`src/rtl/uart_pkg.sv`:
```
// Shared UART definitions for the transmit and receive sides.
// Contents: FSM state encoding, line levels, bits per byte, and a helper
// that gives the width of an index/counter for a given range (minimum 1).
package uart_pkg;

  typedef enum logic [1:0] {
    StIdle  = 2'd0,
    StStart = 2'd1,
    StData  = 2'd2,
    StStop  = 2'd3
  } uart_state_e;

  localparam int unsigned BITS_PER_BYTE = 8;
  localparam logic        START_LEVEL   = 1'b0;
  localparam logic        STOP_LEVEL    = 1'b1;
  localparam logic        IDLE_LEVEL    = 1'b1;

  // Width needed to count 0..n-1, never less than one bit.
  function automatic int unsigned idx_width(int unsigned n);
    return (n > 1) ? $clog2(n) : 1;
  endfunction

endpackage

```
`src/rtl/uart_baud_tick.sv`:
```
// Baud-rate divider: counts 0..clocksPerBit-1 and wraps.
// Ports:
//   i_clock      - clock, rising edge
//   i_reset      - asynchronous active-low reset
//   i_clear      - synchronous clear; holds the count at zero while high
//   o_bit_done   - one-cycle pulse in the last cycle of each bit period
module uart_baud_tick
  import uart_pkg::*;
#(
  parameter int unsigned clocksPerBit = 434
) (
  input  logic i_clock,
  input  logic i_reset,
  input  logic i_clear,
  output logic o_bit_done
);

  localparam int unsigned     CntW   = idx_width(clocksPerBit);
  localparam logic [CntW-1:0] CntMax = CntW'(clocksPerBit - 1);

  logic [CntW-1:0] r_count;
  logic            w_wrap;

  assign w_wrap     = (r_count == CntMax);
  assign o_bit_done = w_wrap && !i_clear;

  always_ff @(posedge i_clock or negedge i_reset) begin
    if (!i_reset) begin
      r_count <= '0;
    end else if (i_clear || w_wrap) begin
      r_count <= '0;
    end else begin
      r_count <= r_count + 1'b1;
    end
  end

endmodule

```
`src/rtl/fifo_uart_tx.sv`:
```
// FIFO-draining UART transmitter: pops bitWidth-bit words from a head-visible
// FIFO read port and sends each as bitWidth/8 consecutive 8N1 bytes, LSB byte
// first, with no gap between bytes of a word.
// Ports:
//   i_clock          - clock, rising edge
//   i_reset          - asynchronous active-low reset
//   i_tx_enable      - permits starting a new word (sampled only when idle)
//   i_fifo_empty     - FIFO empty flag
//   i_fifo_pop_data  - FIFO head word
//   o_fifo_pop       - one-cycle pop pulse to the FIFO
//   o_txd            - registered serial line, idle high
//   o_busy           - high while a word is being serialized
module fifo_uart_tx
  import uart_pkg::*;
#(
  parameter int unsigned bitWidth     = 32,
  parameter int unsigned clocksPerBit = 434
) (
  input  logic                i_clock,
  input  logic                i_reset,
  input  logic                i_tx_enable,
  input  logic                i_fifo_empty,
  input  logic [bitWidth-1:0] i_fifo_pop_data,
  output logic                o_fifo_pop,
  output logic                o_txd,
  output logic                o_busy
);

  localparam int unsigned         BytesPerWord = bitWidth / BITS_PER_BYTE;
  localparam int unsigned         ByteIdxW     = idx_width(BytesPerWord);
  localparam logic [ByteIdxW-1:0] LastByte     = ByteIdxW'(BytesPerWord - 1);
  localparam logic [2:0]          LastBit      = 3'(BITS_PER_BYTE - 1);

  uart_state_e               r_state, w_state_next;
  logic [bitWidth-1:0]       r_word, w_word_next;
  logic [2:0]                r_bit_idx, w_bit_idx_next;
  logic [ByteIdxW-1:0]       r_byte_idx, w_byte_idx_next;
  logic                      r_txd, w_txd_next;

  logic                      w_bit_done;
  logic                      w_baud_clear;
  logic [BITS_PER_BYTE-1:0]  w_cur_byte;
  logic [2:0]                w_bit_idx_inc;

  // Including i_reset keeps the pop low while reset is asserted, even though
  // the registered state alone would already read idle.
  assign o_fifo_pop = (r_state == StIdle) && !i_fifo_empty && i_tx_enable && i_reset;
  assign o_busy     = (r_state != StIdle);
  assign o_txd      = r_txd;

  assign w_cur_byte    = r_word[BITS_PER_BYTE-1:0];
  assign w_bit_idx_inc = r_bit_idx + 3'd1;

  // Holding the divider clear while idle aligns it to the start-bit entry;
  // every later bit is exactly one wrap long, so it stays aligned without
  // further clears.
  assign w_baud_clear = (r_state == StIdle);

  uart_baud_tick #(
    .clocksPerBit (clocksPerBit)
  ) u_baud_tick (
    .i_clock    (i_clock),
    .i_reset    (i_reset),
    .i_clear    (w_baud_clear),
    .o_bit_done (w_bit_done)
  );

  always_comb begin
    w_state_next    = r_state;
    w_word_next     = r_word;
    w_bit_idx_next  = r_bit_idx;
    w_byte_idx_next = r_byte_idx;
    w_txd_next      = r_txd;

    case (r_state)
      StIdle: begin
        w_txd_next = IDLE_LEVEL;
        if (o_fifo_pop) begin
          w_state_next    = StStart;
          w_word_next     = i_fifo_pop_data;
          w_byte_idx_next = '0;
          w_txd_next      = START_LEVEL;
        end
      end
      StStart: begin
        if (w_bit_done) begin
          w_state_next   = StData;
          w_bit_idx_next = 3'd0;
          w_txd_next     = w_cur_byte[0];
        end
      end
      StData: begin
        if (w_bit_done) begin
          if (r_bit_idx == LastBit) begin
            w_state_next = StStop;
            w_txd_next   = STOP_LEVEL;
          end else begin
            w_bit_idx_next = w_bit_idx_inc;
            w_txd_next     = w_cur_byte[w_bit_idx_inc];
          end
        end
      end
      StStop: begin
        if (w_bit_done) begin
          if (r_byte_idx != LastByte) begin
            w_state_next    = StStart;
            w_byte_idx_next = r_byte_idx + 1'b1;
            w_word_next     = r_word >> BITS_PER_BYTE;
            w_txd_next      = START_LEVEL;
          end else begin
            w_state_next = StIdle;
            w_txd_next   = IDLE_LEVEL;
          end
        end
      end
      default: begin
        w_state_next = StIdle;
        w_txd_next   = IDLE_LEVEL;
      end
    endcase
  end

  always_ff @(posedge i_clock or negedge i_reset) begin
    if (!i_reset) begin
      r_state    <= StIdle;
      r_word     <= '0;
      r_bit_idx  <= '0;
      r_byte_idx <= '0;
      r_txd      <= IDLE_LEVEL;
    end else begin
      r_state    <= w_state_next;
      r_word     <= w_word_next;
      r_bit_idx  <= w_bit_idx_next;
      r_byte_idx <= w_byte_idx_next;
      r_txd      <= w_txd_next;
    end
  end

endmodule
```
`config.mk`:
```
export PLATFORM = asap7
export DESIGN_NAME = fifo_uart_tx
export DESIGN_NICKNAME = d
export VERILOG_FILES = /design/src/rtl/uart_pkg.sv /design/src/rtl/uart_baud_tick.sv /design/src/rtl/fifo_uart_tx.sv
export SDC_FILE = /design/constraint.sdc
export NUM_CORES = 1
export LEC_CHECK = 0
export CORE_MARGIN = 0.5
export CORE_UTILIZATION = 55
export CORNER = WC
export DETAILED_ROUTE_END_ITERATION = 16
export DONT_BUFFER_PORTS = 1
export GPL_ROUTABILITY_DRIVEN = 0
export GPL_TIMING_DRIVEN = 0
export PLACE_DENSITY = 0.84
export SLEW_MARGIN = 20
export SYNTH_ARGS = -nofsm -noshare
export SYNTH_HDL_FRONTEND = slang
export SYNTH_SLANG_ARGS = --single-unit
```
`constraint.sdc`:
```
# times in ps, capacitances in fF
create_clock -name i_clock -period 530 [get_ports i_clock]
set_clock_uncertainty 15 [all_clocks]
set_input_delay 132.5 -clock i_clock [delete_from_list [all_inputs] [get_ports i_clock]]
set_output_delay 132.5 -clock i_clock [all_outputs]
set_load 2 [all_outputs]
```
## Word level (Yosys, flattened, before mapping)

Index checks and enable logic that the tools add are counted.

| word-level totals | value |
|---|---|
| register bits after elaboration | 49 |
| input port bits | 36 |

| cells by class | value |
|---|---|
| mux-type cells | 29 |
| $add $sub $neg | 3 |
| magnitude comparators | 1 |
| reductions and logical operators | 15 |
| eq/ne operators | 13 |

Operators by type and width:

| cell | count |
|---|---|
| 2-to-1 mux 32 bit | 3 |
| one-hot mux 32 bit (2 select lines) | 1 |
| 2-to-1 mux 2 bit | 8 |
| != test 2 bit, second input constant | 5 |
| adder 9 x 1 -> 9 bit, second input constant | 1 |
| equality test 9 bit, second input constant | 1 |
| 2-to-1 mux 3 bit | 3 |
| 2-to-1 mux 9 bit | 1 |
| 2-to-1 mux 1 bit | 8 |
| one-hot mux 2 bit (4 select lines) | 1 |
| AND reduction 4 bit | 2 |
| != test 2 x 1 -> 1 bit, second input constant | 3 |
| one-hot mux 3 bit (2 select lines) | 1 |
| nonzero test 2 bit | 3 |
| AND reduction 5 bit | 1 |
| equality test 2 bit, second input constant | 2 |
| logical AND 1 bit | 4 |
| < comparator 3 x 4 -> 1 bit, second input constant | 1 |
| one-hot mux 1 bit (4 select lines) | 1 |
| one-hot mux 2 bit (2 select lines) | 1 |
| adder 3 x 1 -> 3 bit, second input constant | 1 |
| binary-select mux 1 bit (select 3 bit) | 1 |
| equality test 3 bit, second input constant | 1 |
| AND reduction 3 bit | 1 |
| other kinds (5) | 6 |

## Longest topological paths before layout

Gate-level depths: netlist (run 1).

| logic depth | value |
|---|---|
| word-level depth | 6 |
| depth in mapped cells | 8 |
| depth with buffers taken out | 5 |

## Cells and area by module

A second synthesis (run 1) with hierarchy kept.

| unflattened totals | value |
|---|---|
| cell total of the unflattened synthesis | 251 |
| area, all modules | 39.147 sq um |

Modules (own cells, without submodules):

| module | seq. area each (sq um) | area an instance (sq um) | instances | cells each |
|---|---|---|---|---|
| fifo_uart_tx | 15.163 | 31.347 | 1 | 205 |
| uart_baud_tick | 3.412 | 7.800 | 1 | 46 |

## Worst setup path before layout (run 1)

OpenSTA, ideal clock, no wires.

| timing | value |
|---|---|
| path kind | flip-flop to flip-flop |
| from | register u_baud_tick.r_count[4] |
| to | register r_word[12] |
| arrival time | 395.8 ps |
| required time | 476.6 ps |
| stages on the path, launching flop included | 8 |
| buffers on the path | 2 |
| library setup time | 38.4 ps |
| path slack | 80.8 ps |
| cell sequence | DFFASRHQNx1 -> OR2x2 -> OR5x1 -> OA21x2 -> BUFx6f -> BUFx4f -> OR3x1 -> OAI21x1 |

| on the way | value |
|---|---|
| longest elaborated chain between the ends | 4 |

Ends and longest elaborated chain:

| element | line | RTL |
|---|---|---|
| from (decl) | uart_baud_tick.sv:21 | `logic [CntW-1:0] r_count;` |
| from (signal assigned) | uart_baud_tick.sv:33 | `r_count <= r_count + 1'b1;` |
| equality test 9 bit | uart_baud_tick.sv:24 | `assign w_wrap = (r_count == CntMax);` |
| logical AND 1 bit | uart_baud_tick.sv:25 | `assign o_bit_done = w_wrap && !i_clear;` |
| != test 2 x 1 -> 1 bit (no line) | -- |  |
| AND reduction 4 bit (no line) | -- |  |
| to (signal assigned) | fifo_uart_tx.sv:132 | `r_word <= w_word_next;` |
| to (decl) | fifo_uart_tx.sv:35 | `logic [bitWidth-1:0] r_word, w_word_next;` |

Every way passes these cells.
A chain may end at the register's enable or synchronous reset.

## Final worst setup path (run 1)

| timing | value |
|---|---|
| from | register r_state[0] |
| to | output port o_fifo_pop |

| on the way | value |
|---|---|
| longest elaborated chain between the ends | 4 |

Ends and longest elaborated chain:

| element | line | RTL |
|---|---|---|
| from (decl) | fifo_uart_tx.sv:34 | `uart_state_e r_state, w_state_next;` |
| from (signal assigned) | fifo_uart_tx.sv:125 | `r_state <= StIdle;` |
| from (signal assigned) | fifo_uart_tx.sv:131 | `r_state <= w_state_next;` |
| zero test 2 bit | fifo_uart_tx.sv:47 | `assign o_fifo_pop = (r_state == StIdle) && !i_fifo_empty && i_tx_enable && i_reset;` |
| logical AND 1 bit (3 in a row) | fifo_uart_tx.sv:47 |  |
| to (decl) | fifo_uart_tx.sv:24 | `output logic o_fifo_pop,` |

Every way passes these cells.

==> qor.csv, run 1 <==
stage,metric,value,unit
power,total_power,0.000291,W
sta,hold_viol,0,
global_route,grt_max_degree,50,
die,start_util,56.7,%
setup_path,cp.required,383,ps
setup_path,rr_worst_depth,7,
outcome,outcome,"finished, final reports clean",
sta,fmax,1980,MHz
drt,avgViaCountPerCell,6.78,
synth,synth_commonest_cells,"DFFASRHQNx1 (49), NOR2x1 (30), AO21x1 (26), OA21x2 (26), INVx1 (23)",
setup_path,r2r_start,u_baud_tick.r_count[4],
place,placedCellCount,384,
power,powerDensity,6390,mW/mm²
sta,maxSlewViolCount,0,
clock_tree,clock_sinks,49,
die,io_pins,39,
die,dieArea,91.2,µm²
place,place_ws,58.7,ps
setup_path,critical_path_class,flop to output pin,
synth,synth-async-reset-ratio,100,%
sta,finalSetupViolations,0,
power,irDropWorstVdd,0.00186,V
setup_path,worst-path-buf-inv,2,
global_route,overflow,0,
drt,wl_m4,74,µm
clock_tree,clock_latency,89,ps
final_layout,final_cell_count_no_fill,394,
synth,yosysTopAreaCellShare,46.2,%
synth,seq_area_frac_synth,46.2,%
setup_path,path_depth,3,
synth,ys_types,31,
global_route,grt_first_pass_wirelength,1170,µm
drt,m3WireLength,375,µm
setup_path,crit_arrival,356,ps
setup_path,path_cells,"BUFx3, AND5x2, BUFx6f",
setup_path,cp_slowest_stage_delay,103,ps
sta,maxSlewHeadroom,68.4,%
drt,drtAntennaViolNets,0,
global_route,track_usage,10.2,%
clock_tree,cts_tree,built,
sta,min_period_over_period,95.1,%
drt,drt_pass1_iterations,2,
final_layout,fillers,366,
sta,rsz0062_at_grt,no,
power,p_leak,430,nW
synth,ys_warn_count,1,
drt,detail_route.drc_violations,0,
setup_path,crit_slowest_cell,DFFASRHQNx1,
die,die_height,9.55,µm
place,port_buffers,0,
synth,synth_area,40.2,µm²
clock_tree,numCtsBuffers,5,
synth,yosysTopAreaCell,DFFASRHQNx1,
synth,ys_seq_elements,49,
setup_path,cp_top_family,flip-flops,
clock_tree,clock_path_buffers,2,
drt,vias,2673,
die,fp-row-count,31,
clock_tree,root_buffer,BUFx2,
clock_tree,path_clk_slew,74,ps
sta,tightestPinTransition,101,ps
drt,wl_per_cell,1.81,µm
final_layout,layout.nets,367,
setup_path,rrSetupSlack,50,ps
min_path,hold_class,primary input to flop,
final_layout,area_delta_synth_final,13.3,%
flow_run,maxCapViolations,0,
setup_path,startpoint_type,flop,
die,coreArea,71.0,µm²
setup_path,endpoint,o_fifo_pop,
final_layout,diodes,0,
sta,finalSetupTns,0,ps
drt,m2_length,243,µm
synth,synthTopCellsByArea,"DFFASRHQNx1 (46%), OA21x2 (6.6%), NOR2x1 (6.5%), AOI21x1 (6.1%), AO21x1 (5.7%)",
sta,period_needed,504,ps
drt,wirelength,714,µm
place,dp_hpwl,516,µm
setup_path,crit_fanout,10,
final_layout,drive_gt1_share,21.7,%
synth,synthCells,274,
setup_path,r2r-end,r_word[8],
synth,synthMostInstantiatedCell,DFFASRHQNx1,
setup_path,end_kind,output pin,
drt,drt_iter0_drc,71,
die,die_width,9.55,µm
setup_path,startpoint,r_state[0],
sta,fin_ws,26.2,ps
global_route,first_global_vias,2591,
synth,synth.avg_cell_area,0.147,µm²
clock_tree,cts-htree-levels,2,
synth,synth_ff_type,DFFASRHQNx1,
-- state kept, by name, summed over array words and instances (netlist names) --
| name | flops |
|---|---|
| r_byte_idx | 2 |
| u_baud_tick.r_count | 9 |
| r_bit_idx | 3 |
| o_txd | 1 |
| r_word | 32 |
| r_state | 2 |
-- how the worst min path moves through the flow --
stage / from / to / slack, ps / cells after the start
after global placement: r_word[8] / r_word[8] / 67 / 1
after floorplan: r_word[12] / r_word[12] / 64 / 1
after CTS: i_fifo_pop_data[30] / r_word[30] / 18 / 1
after global routing: i_fifo_pop_data[30] / r_word[30] / 10 / 1
final: i_fifo_pop_data[30] / r_word[30] / 19 / 1
after detailed placement: r_word[19] / r_word[19] / 69 / 1
-- stage by stage --
step	hold WS, ps	cell area (µm²)	utilization, %
after floorplan	63.8	42.3	-
after global placement	66.8	44.1	62.2
after detailed placement	68.7	44.1	62.2
after CTS	17.6	45.4	63.9
after global routing	10.1	45.6	64.2
final	18.8	45.6	64.2
-- layout by cell type, fill, tap and decap left out, types with 8 or more instances in the layout --
cell type	instances
AO21x1	26
NOR2x1	30
DFFASRHQNx1	49
INVx1	23
OAI21x1	8
AND3x1	11
OR3x1	13
AOI21x1	21
OA21x2	26
NAND2x1	9
AO22x1	9
TIEHIx1	49
BUFx2	13
-- routing by layer --
metal | part of all wire, % | up-vias | global-route usage [%]
M7 | 0 | - | 0
M6 | 0 | 0 | 0
M5 | 2.7 | 2 | 2.63
M4 | 10 | 34 | 2.62
M3 | 53 | 178 | 21.2
M2 | 34 | 1454 | 23.6
M1 | - | 1005 | -
-- logic make-up (layout without fill, tap and decap cells) --
logic type	Yosys count	count (layout)	share of synthesized area, %
XOR/XNOR	3	3	1.20
buffers and inverters	41	51	7.29
flip-flops	49	49	46.2
other	1	49	0.109
AO/OA/AOI/OAI	96	96	26.3
AND/OR/NAND/NOR	84	84	18.9
-- layout make-up --
cell class	count	area, µm²	share of cell area [%]
multi-input combinational	183	18.8	41.3
sequential	49	18.6	40.8
tie	49	2.14	4.70
buffer	18	2.00	4.38
tap	62	1.81	3.97
inverter	23	1.01	2.21
clock buffer	6	0.569	1.25
clock inverter	2	0.394	0.864
timing repair buffer	2	0.248	0.544
-- timing repair --
item | 4_1_cts | 5_1_grt
setup buffers | 1 | 0
endpoints found under the setup margin | 1 | 1
hold buffers | 1 | 0
hold endpoints to repair | 49 | 0
-- report_power, final --
| part | switching, W | internal [W] | leakage, nW |
|---|---|---|---|
| sequential | 0.0000233 | 0.000129 | 116 |
| clock | 0.0000293 | 0.0000159 | 11.9 |
| combinational | 0.0000420 | 0.0000517 | 302 |
| total | 0.0000946 | 0.000196 | 430 |
(Power assumes the default switching activity.)
==> run 2, diff against run 1 <==
--- a/config.mk
+++ b/config.mk
@@ -10,2 +10,3 @@
 export CORNER = WC
+export CTS_CLUSTER_DIAMETER = 20
 export DETAILED_ROUTE_END_ITERATION = 16
--- a/constraint.sdc
+++ b/constraint.sdc
@@ -5,2 +5,2 @@
 set_output_delay 132.5 -clock i_clock [all_outputs]
-set_load 2 [all_outputs]
+set_load 10 [all_outputs]
==> run 2 against run 1 <==
Compared with the run above:
- critical endpoint unchanged
- register-to-register slack got worse by 2 ps
- first-iteration DRC count fell by 28%
- sequential power barely moved
- worst hold slack improved by 0.57 ps
- routed wire length rose by 0.42%
- cell area rose by 0.16%
- core utilization rose by 0.10 points
- combinational power rose by 6.0%
- flip-flop and latch count did not move
- fmax fell by 1.9%
- global-route usage rose by 0.066 points
- count of clock-buffer cells in the layout did not move
==> qor.csv, run 2 (synthesis gave the netlist of run 1 again) <==
stage,metric,value,unit
sta,finalSetupViolations,0,
clock_tree,clock_latency,89,ps
clock_tree,path_clk_slew,74,ps
clock_tree,root_buffer,BUFx2,
final_layout,largest_register_ffs,32,
drt,wirelength,717,µm
drt,wl_per_cell,1.82,µm
setup_path,crit_arrival,366,ps
global_route,use_m2,23.5,%
final_layout,fillers,363,
clock_tree,clock_path_buffers,2,
clock_tree,cts_tree,built,
die,die_height,9.55,µm
min_path,hold_class,primary input to flop,
drt,avgViaCountPerCell,6.85,
final_layout,layout.nets,368,
sta,rsz0062_at_grt,no,
die,io_pins,39,
sta,finalSetupTns,0,ps
drt,detail_route.drc_violations,0,
final_layout,final_cell_mix,"DFFASRHQNx1 (49), TIEHIx1 (49), NOR2x1 (30)",
power,p_leak,432,nW
global_route,grt_first_pass_wirelength,1170,µm
clock_tree,clock_sinks,49,
sta,min_period_over_period,96.9,%
drt,drtAntennaViolNets,0,
global_route,first_global_vias,2601,
drt,vias,2706,
die,fp-row-count,31,
setup_path,cp.required,383,ps
drt,drt_pass1_iterations,3,
final_layout,reg_top3,"r_word (32), u_baud_tick.r_count (9), r_bit_idx (3)",
drt,drt_iter0_drc,51,
setup_path,startpoint_type,flop,
die,start_util,56.7,%
final_layout,area_delta_synth_final,13.5,%
setup_path,critical_path_class,flop to output pin,
sta,period_needed,514,ps
final_layout,multi_input_area,18.8,µm²
sta,hold_viol,0,
sta,final.hold.worst_slack,19.3,ps
power,irDropWorstVdd,0.00187,V
clock_tree,cts-htree-levels,2,
power,powerDensity,6510,mW/mm²
die,dieArea,91.2,µm²
drt,wl_m4,72,µm
setup_path,end_kind,output pin,
drt,m3WireLength,378,µm
drt,m2_length,246,µm
clock_tree,numCtsBuffers,5,
global_route,busiest_layer,M2,
final_layout,regArea,18.6,µm²
final_layout,drive_gt1_share,21.9,%
global_route,grt_use_m3,21.6,%
global_route,grtUsagem4,2.62,%
global_route,overflow,0,
sta,tightestPinTransition,217,ps
outcome,outcome,"finished, final reports clean",
place,port_buffers,0,
setup_path,crit_fanout,10,
global_route,grt_max_degree,50,
final_layout,top_register,r_word,
die,coreArea,71.0,µm²
final_layout,utilization,64.3,%
flow_run,maxCapViolations,0,
place,dp_hpwl,516,µm
die,die_width,9.55,µm
global_route,track_usage,10.3,%
final_layout,diodes,0,
sta,maxSlewHeadroom,32.3,%
sta,maxSlewViolCount,0,
sta,fmax,1950,MHz
run 2: layer usage:
| layer | part of all wire, % | up-vias |
|---|---|---|
| M1 | - | 1007 |
| M2 | 34 | 1476 |
| M3 | 53 | 189 |
| M4 | 10 | 32 |
| M5 | 2.6 | 2 |
| M6 | 0 | 0 |
| M7 | 0 | - |
run 2: path summary, 6_finish.rpt:
kind / from / end / slack (ps) / depth (start not counted)
worst min-delay path: i_fifo_pop_data[30] / r_word[30] / 19 / 1
worst min register to register: r_word[8] / r_word[8] / 65 / 1
worst max register to register: u_baud_tick.r_count[4] / r_word[23] / 48 / 7
worst max-delay path: r_state[0] / o_fifo_pop / 16 / 3
min in group asynchronous: i_reset / r_word[5] / 24 / 1
max in group asynchronous: i_reset / o_txd / 411 / 1
run 2: stage by stage:
step / cells / total power, W / setup WS (ps) / area (µm²)
2_1_floorplan: 322 / 0.000239 / 80.8 / 42.3
3_3_place_gp: 384 / 0.000248 / 60.2 / 44.1
3_5_place_dp: 384 / 0.000250 / 58.7 / 44.1
4_1_cts: 395 / 0.000297 / 17.9 / 45.7
5_1_grt: 395 / 0.000306 / 4.48 / 45.7
6_report: 395 / 0.000297 / 16.3 / 45.7
run 2: critical path: stages (launching register included):
cell,delay [ps]
DFFASRHQNx1,103
BUFx3,48
AND5x2,77
BUFx6f,44
run 2: where the power goes:
group | total [W] | switching (W) | internal (W)
Clock | 0.0000454 | 0.0000294 | 0.0000159
Sequential | 0.000152 | 0.0000232 | 0.000129
Combinational | 0.0000996 | 0.0000475 | 0.0000519
run 2: cell type report:
| type | count | share of cell area, % |
|---|---|---|
| tie cells | 49 | 4.69 |
| plain buffers | 18 | 4.38 |
| inverters | 23 | 2.20 |
| multi-input cells | 183 | 41.3 |
| well taps | 62 | 3.96 |
| clock buffers | 6 | 1.25 |
| flip-flops and latches | 49 | 40.7 |
| repair buffers | 3 | 0.703 |
| clock inverters | 2 | 0.862 |
run 2: timing repair:
action	CTS	global route
setup buffers	1	0
setup endpoints to repair	1	0
endpoints found under the hold margin	49	0
hold buffers	1	0
==> run 3, diff against run 2 <==
- CORE_UTILIZATION: 55 -> 30
- PLACE_DENSITY: 0.84 -> 0.57
==> run 3 against run 2 <==
Compared with the run above:
- global-route usage down 3.9 points
- sequential power about the same
- fmax is 1.0% higher
- worst hold slack better by 14 ps
- core utilization shrank 29 points
- non-clock buffer count decreased by 1
- register-to-register slack better by 5 ps
- power is 0.43% higher
- clock power grew 5.3%
- count of clock-buffer cells in the layout up 1
- final cell count up 5.3%
- critical path depth did not move
==> qor.csv, run 3 (synthesis gave the netlist of run 1 again) <==
stage,metric,value,unit
clock_tree,cts_tree,built,
final_layout,largest_register_ffs,32,
setup_path,crit_arrival,361,ps
place,place_ws,49.7,ps
global_route,grt_use_m3,12.3,%
clock_tree,path_clk_slew,41,ps
drt,m3WireLength,396,µm
setup_path,rrSetupSlack,54,ps
min_path,hp-start,i_fifo_pop_data[25],
setup_path,end_kind,output pin,
place,dp_hpwl,574,µm
global_route,grtUsagem4,1.22,%
final_layout,area_delta_synth_final,14.6,%
setup_path,cp_top_family,flip-flops,
power,p_int,0.000200,W
clock_tree,cts_setup_buffers,0,
final_layout,diodes,0,
sta,period_needed,509,ps
die,die_width,12.6,µm
sta,rsz0062_at_grt,no,
setup_path,rr_worst_depth,7,
min_path,holdPathStages,1,
sta,tightestPinTransition,223,ps
clock_tree,root_buffer,BUFx4,
power,powerDensity,6470,mW/mm²
drt,vias,2718,
setup_path,cp_slowest_stage_delay,98,ps
setup_path,crit_slowest_cell,DFFASRHQNx1,
flow_run,maxCapViolations,0,
power,share_comb_of_total_power,32.9,%
setup_path,r2r-end,r_word[23],
drt,drtAntennaViolNets,0,
global_route,track_usage,6.41,%
sta,fmax,1970,MHz
clock_tree,clock_latency,83,ps
drt,wl_per_cell,1.97,µm
sta,min_period_over_period,96.0,%
drt,drt_iter0_drc,50,
clock_tree,clock_path_buffers,2,
power,irDropWorstVdd,0.00148,V
min_path,hold-path-endpoint,r_word[25],
power,power_switching,0.0000975,W
power,pwr-share-seq,51.1,%
global_route,busiest_layer,M2,
min_path,hold_class,primary input to flop,
setup_path,r2r_start,u_baud_tick.r_count[4],
die,start_util,30.8,%
drt,drt_pass1_iterations,2,
clock_tree,cts-htree-levels,2,
sta,finalSetupViolations,0,
clock_tree,clock_sinks,49,
drt,m2_length,353,µm
die,dieArea,158,µm²
final_layout,final_cell_mix,"DFFASRHQNx1 (49), TIEHIx1 (49), NOR2x1 (30)",
setup_path,critical_path_class,flop to output pin,
power,p_sw_share,32.7,%
final_layout,reg_top3,"r_word (32), u_baud_tick.r_count (9), r_bit_idx (3)",
setup_path,startpoint_type,flop,
global_route,overflow,0,
sta,maxSlewViolCount,0,
drt,avgViaCountPerCell,6.53,
final_layout,layout.nets,367,
sta,maxSlewHeadroom,30.3,%
setup_path,cp.required,383,ps
place,port_buffers,0,
final_layout,fillers,631,
power,p_leak,433,nW
final_layout,drive_gt1_share,21.7,%
clock_tree,numCtsBuffers,5,
die,fp-row-count,42,
die,io_pins,39,
setup_path,crit_fanout,10,
drt,detail_route.drc_violations,0,
global_route,first_global_vias,2480,
sta,finalSetupTns,0,ps
drt,wirelength,821,µm
sta,fin_ws,21.4,ps
outcome,outcome,"finished, final reports clean",
setup_path,worst-path-buf-inv,2,
die,coreArea,130,µm²
power,power_frac_clock,16.0,%
die,die_height,12.6,µm
global_route,grt_max_degree,50,
setup_path,path_cells,"BUFx3, AND5x2, BUFx6f",
sta,hold_viol,0,
global_route,use_m2,16.1,%
global_route,grt_first_pass_wirelength,1290,µm
drt,wl_m4,47,µm
final_layout,top_register,r_word,
run 3: worst max-delay path by stage:
| stage | start | endpoint | cells past startpoint |
|---|---|---|---|
| 6_report | r_state[0] | o_fifo_pop | 3 |
| 5_1_grt | r_state[0] | o_fifo_pop | 3 |
| 4_1_cts | r_state[0] | o_fifo_pop | 3 |
| 3_5_place_dp | i_fifo_empty | r_word[23] | 7 |
| 3_3_place_gp | i_fifo_empty | r_word[23] | 7 |
| 2_1_floorplan | u_baud_tick.r_count[4] | r_word[12] | 7 |
run 3: what timing repair did:
action | 4_1_cts | 5_1_grt
pin swaps | 0 | 0
gates cloned | 0 | 1
hold endpoints to repair | 49 | 0
setup endpoints to repair | 1 | 1
hold buffers | 1 | 0
run 3: power groups by stage:
stage | Clock (W) | Sequential [W] | Combinational (W)
6_report | 0.0000478 | 0.000152 | 0.0000981
2_1_floorplan | 0 | 0.000150 | 0.0000891
4_1_cts | 0.0000489 | 0.000153 | 0.0000979
5_1_grt | 0.0000513 | 0.000155 | 0.000104
3_3_place_gp | 0 | 0.000155 | 0.0000946
3_5_place_dp | 0 | 0.000156 | 0.0000953
run 3: layer usage:
layer,part of all wire (%),vias up
M4,5.7,35
M7,0,-
M2,43,1556
M5,2.9,0
M1,-,1005
M3,48,122
M6,0,0
run 3: area by class of cell:
class	instances	area [µm²]	share of cell area (%)
buffer	18	2.00	4.33
clock buffer	7	0.758	1.65
clock inverter	1	0.0729	0.158
inverter	23	1.01	2.18
multi-input combinational	183	18.8	40.9
sequential	49	18.6	40.3
tap	84	2.45	5.31
tie	49	2.14	4.65
timing repair buffer	2	0.248	0.538
run 3: worst reg2reg max path: stages, from the launching register on:
cell and delay [ps]:
DFFASRHQNx1 117, OR2x2 51, OR5x1 81, OA21x2 42
BUFx6f 33, BUFx4f 40, OR3x1 53, OAI21x1 14
run 3: stage by stage:
step / cells / power, W / hold slack [ps] / util (%) / instance area, µm²
CTS: 415 / 0.000300 / 31.8 / 35.1 / 45.8
finish: 416 / 0.000298 / 33.5 / 35.3 / 46.1
detailed placement: 406 / 0.000251 / 67.9 / 34.3 / 44.8
floorplan: 322 / 0.000239 / 63.8 / - / 42.3
global route: 416 / 0.000310 / 27.7 / 35.3 / 46.1
global placement: 406 / 0.000249 / 67.4 / 34.3 / 44.8
